`src/rtl/led_arb_pkg.sv`:
```
// Shared types for the LED arbiter.
// State encoding and widths used by led_arbiter and rr_picker.
package led_arb_pkg;

    localparam int STATE_W = 2;

    typedef enum logic [STATE_W-1:0] {
        IDLE  = 2'd0,
        GRANT = 2'd1,
        GAP   = 2'd2
    } led_arb_state_t;

endpackage

```
`src/rtl/led_arbiter_rr_picker.sv`:
```
// Round-robin winner selection for the LED arbiter.
// Search begins just after the last owner and wraps around.
module rr_picker
    import led_arb_pkg::*;
#(
    parameter int NUM_REQ = 4,
    parameter int IW      = $clog2(NUM_REQ)
) (
    input  logic [NUM_REQ-1:0] req,
    input  logic [IW-1:0]      last,
    output logic [NUM_REQ-1:0] win,
    output logic               valid
);

    logic [IW-1:0] idx;

    // first set request after the last owner wins
    always_comb begin
        win   = '0;
        valid = 1'b0;
        idx   = '0;
        for (int i = 1; i <= NUM_REQ; i++) begin
            idx = IW'((32'(last) + i) % NUM_REQ);
            if (!valid && req[idx]) begin
                win[idx] = 1'b1;
                valid    = 1'b1;
            end
        end
    end

endmodule

```
`src/rtl/led_arbiter.sv`:
```
// Round-robin owner of the board LED with hold and timeout tenure.
// Optional LED_ARB_SWITCH_OVERRIDE_EN adds a synchronized force-on switch.
module led_arbiter
    import led_arb_pkg::*;
#(
    parameter int NUM_REQ     = 4,
    parameter int HOLD_CYCLES = 1000,
    parameter int MAX_CYCLES  = 100000
) (
    input  logic               clk,
    input  logic               rst_n,
`ifdef LED_ARB_SWITCH_OVERRIDE_EN
    input  logic               switch,
`endif
    input  logic [NUM_REQ-1:0] req,
    input  logic [NUM_REQ-1:0] led_val,
    output logic [NUM_REQ-1:0] grant,
    output logic               led,
    output logic               busy
);

    localparam int IW = $clog2(NUM_REQ);
    localparam int CW = $clog2(MAX_CYCLES + 1);

    localparam logic [CW-1:0] HOLD_C = CW'(HOLD_CYCLES);
    localparam logic [CW-1:0] MAX_C  = CW'(MAX_CYCLES);
    localparam logic [CW-1:0] ONE_C  = CW'(1);
    localparam logic [IW-1:0] LAST_R = IW'(NUM_REQ - 1);

    led_arb_state_t     state_q, state_d;
    logic [IW-1:0]      last_q, last_d;
    logic [CW-1:0]      cnt_q, cnt_d;
    logic [NUM_REQ-1:0] grant_q, grant_d;
    logic               led_q, led_d;

    logic [NUM_REQ-1:0] win;
    logic               win_valid;
    logic [IW-1:0]      win_idx;
    logic               release_now;
    logic               arb_led;
    logic               ovr;

    rr_picker #(
        .NUM_REQ (NUM_REQ),
        .IW      (IW)
    ) u_picker (
        .req   (req),
        .last  (last_q),
        .win   (win),
        .valid (win_valid)
    );

`ifdef LED_ARB_SWITCH_OVERRIDE_EN
    logic [1:0] sync_q, sync_d;

    // two-flop synchronizer for the asynchronous switch
    always_comb begin
        sync_d = {sync_q[0], switch};
        ovr    = sync_q[1];
    end

    // synchronizer registers
    always_ff @(posedge clk or negedge rst_n) begin
        if (!rst_n) begin
            sync_q <= '0;
        end else begin
            sync_q <= sync_d;
        end
    end
`else
    assign ovr = 1'b0;
`endif

    // one-hot winner to owner index
    always_comb begin
        win_idx = '0;
        for (int i = 0; i < NUM_REQ; i++) begin
            if (win[i]) begin
                win_idx = IW'(i);
            end
        end
    end

    // tenure ends after hold with request gone, or at the hard limit
    always_comb begin
        release_now = (cnt_q >= HOLD_C && !req[last_q]) ||
                      (cnt_q == MAX_C);
    end

    // next-state, tenure counter, grant and LED level
    always_comb begin
        state_d = state_q;
        last_d  = last_q;
        cnt_d   = cnt_q;
        grant_d = grant_q;
        arb_led = 1'b0;
        unique case (state_q)
            IDLE, GAP: begin
                state_d = IDLE;
                cnt_d   = '0;
                grant_d = '0;
                if (win_valid) begin
                    state_d = GRANT;
                    last_d  = win_idx;
                    cnt_d   = ONE_C;
                    grant_d = win;
                end
            end
            GRANT: begin
                if (release_now) begin
                    state_d = GAP;
                    cnt_d   = '0;
                    grant_d = '0;
                end else begin
                    cnt_d   = cnt_q + ONE_C;
                    arb_led = led_val[last_q];
                end
            end
            default: begin
                state_d = IDLE;
                cnt_d   = '0;
                grant_d = '0;
            end
        endcase
        led_d = arb_led | ovr;
    end

    // state and datapath registers
    always_ff @(posedge clk or negedge rst_n) begin
        if (!rst_n) begin
            state_q <= IDLE;
            last_q  <= LAST_R;
            cnt_q   <= '0;
            grant_q <= '0;
            led_q   <= 1'b0;
        end else begin
            state_q <= state_d;
            last_q  <= last_d;
            cnt_q   <= cnt_d;
            grant_q <= grant_d;
            led_q   <= led_d;
        end
    end

    assign grant = grant_q;
    assign led   = led_q;
    assign busy  = (state_q == GRANT);

endmodule

```
`config.mk`:
```
export PLATFORM = asap7
export DESIGN_NAME = led_arbiter
export DESIGN_NICKNAME = d
export VERILOG_FILES = /design/src/rtl/led_arb_pkg.sv /design/src/rtl/led_arbiter_rr_picker.sv /design/src/rtl/led_arbiter.sv
export SDC_FILE = /design/constraint.sdc
export NUM_CORES = 1
export LEC_CHECK = 0
export ABC_AREA = 1
export BUFFER_PORTS_ARGS = -buffer_cell BUFx2_ASAP7_75t_R
export CORE_MARGIN = 1.5
export CORE_UTILIZATION = 54
export CORNER = TC
export DETAILED_ROUTE_END_ITERATION = 8
export GPL_ROUTABILITY_DRIVEN = 0
export HOLD_SLACK_MARGIN = 15.0
export PLACE_DENSITY = 0.77
export RECOVER_POWER = 25
export REMOVE_ABC_BUFFERS = 1
export SLEW_MARGIN = 25
export SYNTH_ARGS = -nofsm -noshare
export SYNTH_HDL_FRONTEND = slang
export SYNTH_SLANG_ARGS = --single-unit
```
`constraint.sdc`:
```
# times in ps, capacitances in fF
create_clock -name clk -period 270 [get_ports clk]
set_input_delay 54 -clock clk [delete_from_list [all_inputs] [get_ports clk]]
set_output_delay 54 -clock clk [all_outputs]
set_load 0.5 [all_outputs]
```
==> results of run 1 <==
[metrics by stage]
stage / setup WS [ps] / util [%] / power, W / cells
after global placement: -25.7 / 68.5 / 0.000618 / 339
after detailed placement: -30.4 / 68.5 / 0.000620 / 339
final: -31.3 / 71.9 / 0.000727 / 351
after floorplan: -106 / - / 0.000467 / 238
after global routing: -40.6 / 71.9 / 0.000755 / 351
after CTS: -26.9 / 70.9 / 0.000708 / 349
[flip-flops by register name, summed over array words and instances (netlist names)]
name	count
cnt_q	17
grant	4
last_q	2
state_q	2
led	1
[power by group through the flow]
stage / combinational (W) / clock (W) / sequential [W]
floorplan: 0.000308 / 0 / 0.000159
global placement: 0.000490 / 0 / 0.000128
detailed placement: 0.000492 / 0 / 0.000128
CTS: 0.000524 / 0.0000590 / 0.000125
global route: 0.000567 / 0.0000611 / 0.000126
finish: 0.000543 / 0.0000587 / 0.000125
[cells by family (layout without fill, tap and decap cells)]
family	count (synthesis)	in the layout	synth area share (%)
flip-flops	26	26	34.4
other	1	26	0.153
buffers and inverters	44	99	9.32
AO/OA/AOI/OAI	35	35	14.0
AND/OR/NAND/NOR	108	108	39.2
XOR/XNOR	5	5	2.85
[path summary, 6_finish.rpt]
check                           startpoint        to  slack (ps)  cells after the start
worst max-delay path             last_q[0]  grant[0]         -31                     11
max in group asynchronous            rst_n  cnt_q[1]         189                      3
worst max register to register   last_q[0]  grant[0]         -31                     11
worst min register to register    grant[2]  grant[2]          54                      1
worst min-delay path                 rst_n  cnt_q[9]          15                      2
min in group clk                led_val[1]       led          33                      3
[timing repair]
action	in CTS	in global routing
hold buffers	1	0
pin swaps	7	5
cloned	1	0
endpoints found under the setup margin	26	26
resized for setup	8	3
endpoints found under the hold margin	15	0
setup buffers	4	2
[worst reg2reg max path, stage by stage (launching register included)]
cell and delay, ps:
DFFASRHQNx1 79, BUFx6f 32, BUFx6f 23, XOR2x1 26, OAI21x1 11, NAND2x1 19, NOR2x1 27, BUFx3 25
AOI21x1 11, OAI21x1 12, OAI21x1 13, OAI21x1 9
[synth_stat cells]
cell type | count | share of area [%]
INVx1 | 34 | 5.2
AND5x1 | 1 | 0.41
XOR2x2 | 3 | 1.7
AND2x2 | 12 | 3.7
OAI21x1 | 18 | 7.3
NOR2x1 | 21 | 6.4
OA21x2 | 3 | 1.1
NOR3x1 | 4 | 2.2
TIEHIx1 | 1 | 0.15
NOR3x2 | 1 | 1.0
AOI21x1 | 7 | 2.9
NAND2x2 | 2 | 1.0
NAND3x2 | 1 | 1.0
OR3x1 | 2 | 0.61
OR2x2 | 1 | 0.31
BUFx2 | 1 | 0.25
BUFx6f | 4 | 2.0
OR5x1 | 1 | 0.41
AO22x1 | 2 | 0.92
NOR2x2 | 2 | 1.0
NAND2x1 | 34 | 10
AND2x4 | 1 | 0.51
XNOR2x2 | 1 | 0.56
XOR2x1 | 1 | 0.61
DFFASRHQNx1 | 26 | 34
AO21x1 | 4 | 1.2
OR4x1 | 3 | 1.1
NAND3x1 | 9 | 5.0
INVx2 | 3 | 0.61
AOI211x1 | 1 | 0.61
AND3x1 | 12 | 3.7
BUFx12f | 1 | 0.92
INVx4 | 1 | 0.31
OR4x2 | 1 | 0.41
[area by class of cell]
cell class              instances  area share, %
tie cells                      26           3.12
clock buffers                   4           1.08
well taps                      52           4.15
multi-input cells             148           45.1
repair buffers                 57           14.6
inverters                      38           4.95
flip-flops and latches         26           27.0
[per-layer routing]
layer,share of wire (%),vias to the layer above,routed length [um],GRT usage [%]
M7,0,-,0,0
M6,0,0,0,0
M5,2.4,0,12,1.04
M4,9.3,14,47,1.67
M3,50,104,255,12.3
M2,38,1146,191,13.7
M1,-,822,-,-
==> results.sh, run 1 <==
export IMPL_finalCriticalPeriod_ps=301
export IMPL_synth_seq_cells=26
export IMPL_hold_slack_ps=14.6
export IMPL_ir_worst_vdd_uv=4950
export IMPL_p_leak_nw=27.5
export IMPL_htree_levels=1
export IMPL_drt_iter0_markers=28
export IMPL_clk_latency_ps=52
export IMPL_rsz0062_at_grt="yes"
export IMPL_die_area_sq_um=106
export IMPL_hold_path_class="in2async"
export IMPL_run_status="complete, but fails checks"
export IMPL_worstPathRequired_ps=307
export IMPL_mappedNetlistArea_sq_um=28.6
export IMPL_overflow=0
export IMPL_drc=0
export IMPL_worst_path_buf_inv=3
export IMPL_drt_wl_total_um=507
export IMPL_multiInputGateArea_sq_um=16.5
export IMPL_crit_path_end_kind="flop"
export IMPL_max_freq_ghz=3.32
export IMPL_area_growth_synth_to_final_pct=27.6
export IMPL_synth_cells=219
export IMPL_switchingPower_w=0.000350
export IMPL_cp_cell_sequence="BUFx6f -> BUFx6f -> XOR2x1 -> OAI21x1 -> NAND2x1 -> NOR2x1 -> BUFx3 -> AOI21x1 -> OAI21x1 -> OAI21x1 -> OAI21x1"
export IMPL_crit_path_max_incr_delay_ps=79
export IMPL_initial_core_util_pct=56.3
export IMPL_cpLargestDelayFamily="flip-flops"
export IMPL_slew_viol_final=0
export IMPL_cp_data_arrival_time_ps=338
export IMPL_cpMostUsedCell="OAI21x1"
export IMPL_n_fill_cell=259
export IMPL_finalCritPeriodShare_pct=112
export IMPL_cts_root_buf="BUFx2"
export IMPL_final_hold_viol_count=0
export IMPL_fin_nets=310
export IMPL_swShare_pct=48.2
export IMPL_final_cell_mix="INVx1 (33), NAND2x1 (33), BUFx3 (30)"
export IMPL_power_density_nw_per_um2=19900
export IMPL_yosysSeqAreaShare_pct=34.4
export IMPL_critPathKind="reg2reg"
export IMPL_port_buffers=15
export IMPL_post_route_cell_area_sq_um=36.5
export IMPL_pwr_share_comb_pct=74.7
export IMPL_maxCapViolCount=0
export IMPL_die_h_um=10.3
export IMPL_grt_max_degree=17
export IMPL_dp_hpwl_um=407
export IMPL_ys_types=34
export IMPL_grt_pass1_wl_um=861
export IMPL_register_area_sq_um=9.86
export IMPL_grt_pass1_vias=1972
export IMPL_clkPwrFrac_pct=8.1
export IMPL_max_slew_worst_pin_slew_ps=73.4
export IMPL_post_route_worst_setup_slack_ps=-31.3
export IMPL_diodes=0
export IMPL_avgSynthCellArea_sq_um=0.131
export IMPL_viasPerCell=5.94
export IMPL_violations="negative setup slack"
export IMPL_clk_path_buf_depth=2
export IMPL_cts_buffers=3
export IMPL_relSlewSlack_pct=77.1
export IMPL_tns_ps=-591
export IMPL_first_pass_iters=4
export IMPL_cts_sink_count=26
export IMPL_start_kind="flop"
export IMPL_finalSetupViolations=26
export IMPL_cp_slowest_cell="DFFASRHQNx1"
export IMPL_final_setup_skew_ps=6.01
export IMPL_layout_drive_gt1_share_pct=32.8
export IMPL_vias=2086
export IMPL_ant_nets=0
export IMPL_seqPwrFrac_pct=17.2
export IMPL_wl_per_cell_um=1.44
export IMPL_die_w_um=10.3
export IMPL_cts_tree="built"
export IMPL_core_sq_um=50.8
export IMPL_internal_power_w=0.000377
export IMPL_track_usage_pct=5.96
export IMPL_clk_pin_slew_ps=45
export IMPL_io_pins=16
export IMPL_synth_warnings=1
export IMPL_critPathMaxFanout=6
export IMPL_place_area_sq_um=34.8
export IMPL_rows=26
Power figures use the tool's default switching activity.
==> run 2, diff against run 1 <==
--- a/config.mk
+++ b/config.mk
@@ -8,12 +8,12 @@
 export ABC_AREA = 1
 export BUFFER_PORTS_ARGS = -buffer_cell BUFx2_ASAP7_75t_R
 export CORE_MARGIN = 1.5
-export CORE_UTILIZATION = 54
+export CORE_UTILIZATION = 60
 export CORNER = TC
 export DETAILED_ROUTE_END_ITERATION = 8
 export GPL_ROUTABILITY_DRIVEN = 0
 export HOLD_SLACK_MARGIN = 15.0
-export PLACE_DENSITY = 0.77
+export PLACE_DENSITY = 0.81
 export RECOVER_POWER = 25
 export REMOVE_ABC_BUFFERS = 1
 export SLEW_MARGIN = 25
==> constraint.sdc (replaced) <==
# times in ps, capacitances in fF
create_clock -name clk -period 299 [get_ports clk]
set_input_delay 59.8 -clock clk [delete_from_list [all_inputs] [get_ports clk]]
set_output_delay 59.8 -clock clk [all_outputs]
set_load 0.5 [all_outputs]
==> run 2 against run 1 <==
The flow now finishes without violations. Clock power fell by 12%. Core utilization rose by 1.9 points. Wire length fell by 12%. Via count fell by 8.2%. Sequential power fell by 9%. First-iteration DRC count rose by 29%. Critical path type unchanged. Critical endpoint is now grant[3]. Largest cell class unchanged.
==> results.sh, run 2 (synthesis gave the netlist of run 1 again) <==
export IMPL_power_density_nw_per_um2=17400
export IMPL_cp_data_arrival_time_ps=328
export IMPL_htree_levels=1
export IMPL_clk_path_buf_depth=2
export IMPL_finalCritPeriodShare_pct=99.0
export IMPL_critPathMaxFanout=7
export IMPL_finalSetupViolations=0
export IMPL_grt_pass1_vias=1685
export IMPL_wl_per_cell_um=1.39
export IMPL_first_pass_iters=3
export IMPL_dp_hpwl_um=352
export IMPL_layout_cells_most_common="INVx1"
export IMPL_grtUsagem4_pct=1.48
export IMPL_rsz0062_at_grt="yes"
export IMPL_final_cell_mix="INVx1 (33), NAND2x1 (32), DFFASRHQNx1 (26), TIEHIx1 (26), NOR2x1 (19)"
export IMPL_hold_path_class="in2async"
export IMPL_vias=1914
export IMPL_ant_nets=0
export IMPL_grt_max_degree=27
export IMPL_final_setup_skew_ps=5.16
export IMPL_run_status="completed"
export IMPL_viasPerCell=5.93
export IMPL_cts_buffers=3
export IMPL_start_kind="flop"
export IMPL_cts_root_buf="BUFx2"
export IMPL_final_hold_viol_count=0
export IMPL_die_w_um=9.91
export IMPL_cpLargestDelayFamily="compound AO/OA/AOI/OAI gates"
export IMPL_post_place_ws_ps=3.73
export IMPL_largest_register="cnt_q"
export IMPL_ir_worst_vdd_uv=4030
export IMPL_rows=25
export IMPL_grtUsagem3_pct=11.1
export IMPL_overflow=0
export IMPL_wl_m3_um=217
export IMPL_maxCapViolCount=0
export IMPL_cpMostUsedCell="NOR2x1"
export IMPL_critPathKind="reg2reg"
export IMPL_port_buffers=15
export IMPL_track_usage_pct=5.79
export IMPL_cts_tree="built"
export IMPL_path_depth=9
export IMPL_worstPathRequired_ps=331
export IMPL_relSlewSlack_pct=63.6
export IMPL_use_m2_pct=14.3
export IMPL_layout_drive_gt1_share_pct=27.5
export IMPL_wl_m2_um=186
export IMPL_area_growth_synth_to_final_pct=19.3
export IMPL_p_leak_nw=23.2
export IMPL_crit_path_max_incr_delay_ps=75
export IMPL_drc=0
export IMPL_largest_register_ffs=17
export IMPL_fin_nets=284
export IMPL_max_slew_worst_pin_slew_ps=117
export IMPL_grt_pass1_wl_um=762
export IMPL_finalCriticalPeriod_ps=296
export IMPL_busiest_layer="M2"
export IMPL_n_fill_cell=231
export IMPL_initial_core_util_pct=61.8
export IMPL_cp_slowest_cell="DFFASRHQNx1"
export IMPL_clk_pin_slew_ps=43
export IMPL_diodes=0
export IMPL_hold_buffers=0
export IMPL_clk_latency_ps=51
export IMPL_cp_cell_sequence="BUFx6f -> INVx6 -> NAND2x2 -> AOI21x1 -> NOR2x1 -> NOR2x1 -> AO21x1 -> AOI211x1 -> OAI21x1"
export IMPL_core_sq_um=46.3
export IMPL_final_util_pct=73.8
export IMPL_io_pins=16
export IMPL_r2r_cells=9
export IMPL_slew_viol_final=0
export IMPL_post_route_worst_setup_slack_ps=2.94
export IMPL_cts_sink_count=26
export IMPL_worst_path_buf_inv=2
export IMPL_drt_iter0_markers=36
export IMPL_die_h_um=9.91
export IMPL_die_area_sq_um=98.1
export IMPL_max_freq_ghz=3.38
export IMPL_dr_wl_m4_um=33
export IMPL_crit_path_end_kind="flop"
export IMPL_drt_wl_total_um=448
[run 2: cell count changes in the layout (fill, tap and decap cells not counted)]
cell / previous run / this run
BUFx2: 20 / 18
AND2x2: 10 / 12
AND2x4: 3 / 1
NAND3x2: 2 / 4
BUFx3: 30 / 12
NAND2x2: 3 / 4
BUFx6f: 10 / 2
BUFx12f: 0 / 1
BUFx4f: 0 / 1
NAND3x1: 8 / 6
NAND2x1: 33 / 32
[run 2: area by class of cell]
| class | instances | area (sq um) | share of cell area [%] |
|---|---|---|---|
| Timing Repair Buffer | 31 | 2.81 | 8.24 |
| Sequential cell | 26 | 9.86 | 28.9 |
| Inverter | 38 | 1.81 | 5.29 |
| Tie cell | 26 | 1.14 | 3.33 |
| Tap cell | 50 | 1.46 | 4.27 |
| Multi-Input combinational cell | 148 | 16.7 | 48.8 |
| Clock buffer | 4 | 0.394 | 1.15 |
[run 2: report_power, final]
group / switching, W / internal (W)
clock network: 0.0000301 / 0.0000216
logic: 0.000261 / 0.000169
registers: 0.0000120 / 0.000101
total: 0.000303 / 0.000292
[run 2: per-stage QoR]
step / TNS, ps / total power, W / area (sq um) / instances / hold WS [ps]
after floorplan: -1292 / 0.000422 / 28.8 / 238 / 33.1
after global placement: 0 / 0.000498 / 32.3 / 313 / 55.9
after detailed placement: 0 / 0.000500 / 32.3 / 313 / 56.4
after CTS: 0 / 0.000556 / 32.9 / 319 / 19.7
after global routing: -41.4 / 0.000622 / 34.1 / 323 / 16.6
final: 0 / 0.000595 / 34.1 / 323 / 15.7
[run 2: path summary, 6_finish.rpt]
kind,start,to,slack (ps)
max reg2reg,last_q[0],grant[3],3
min reg2reg,grant[0],grant[0],53
min,rst_n,cnt_q[13],16
min in group clk,led_val[2],led,41
max,last_q[0],grant[3],3
max in group asynchronous,rst_n,last_q[0],223
[run 2: what timing repair did]
| item | 4_1_cts | 5_1_grt |
|---|---|---|
| setup buffers | 2 | 3 |
| gates cloned | 0 | 1 |
| gates resized for setup | 0 | 16 |
| endpoints found under the hold margin | 0 | 0 |
| endpoints found under the setup margin | 1 | 8 |
| pin swaps | 0 | 13 |
[run 2: per-layer routing]
layer  share of wire [%]  vias up
M1                     -      768
M2                    42     1043
M3                    48       92
M4                   7.4       11
M5                   2.2        0
M6                     0        0
M7                     0        -
[run 2: worst reg2reg max path, stage delays in order (launching register included)]
cell,delay (ps)
DFFASRHQNx1,75
BUFx6f,32
INVx6,17
NAND2x2,12
AOI21x1,16
NOR2x1,26
NOR2x1,29
AO21x1,26
AOI211x1,22
OAI21x1,22
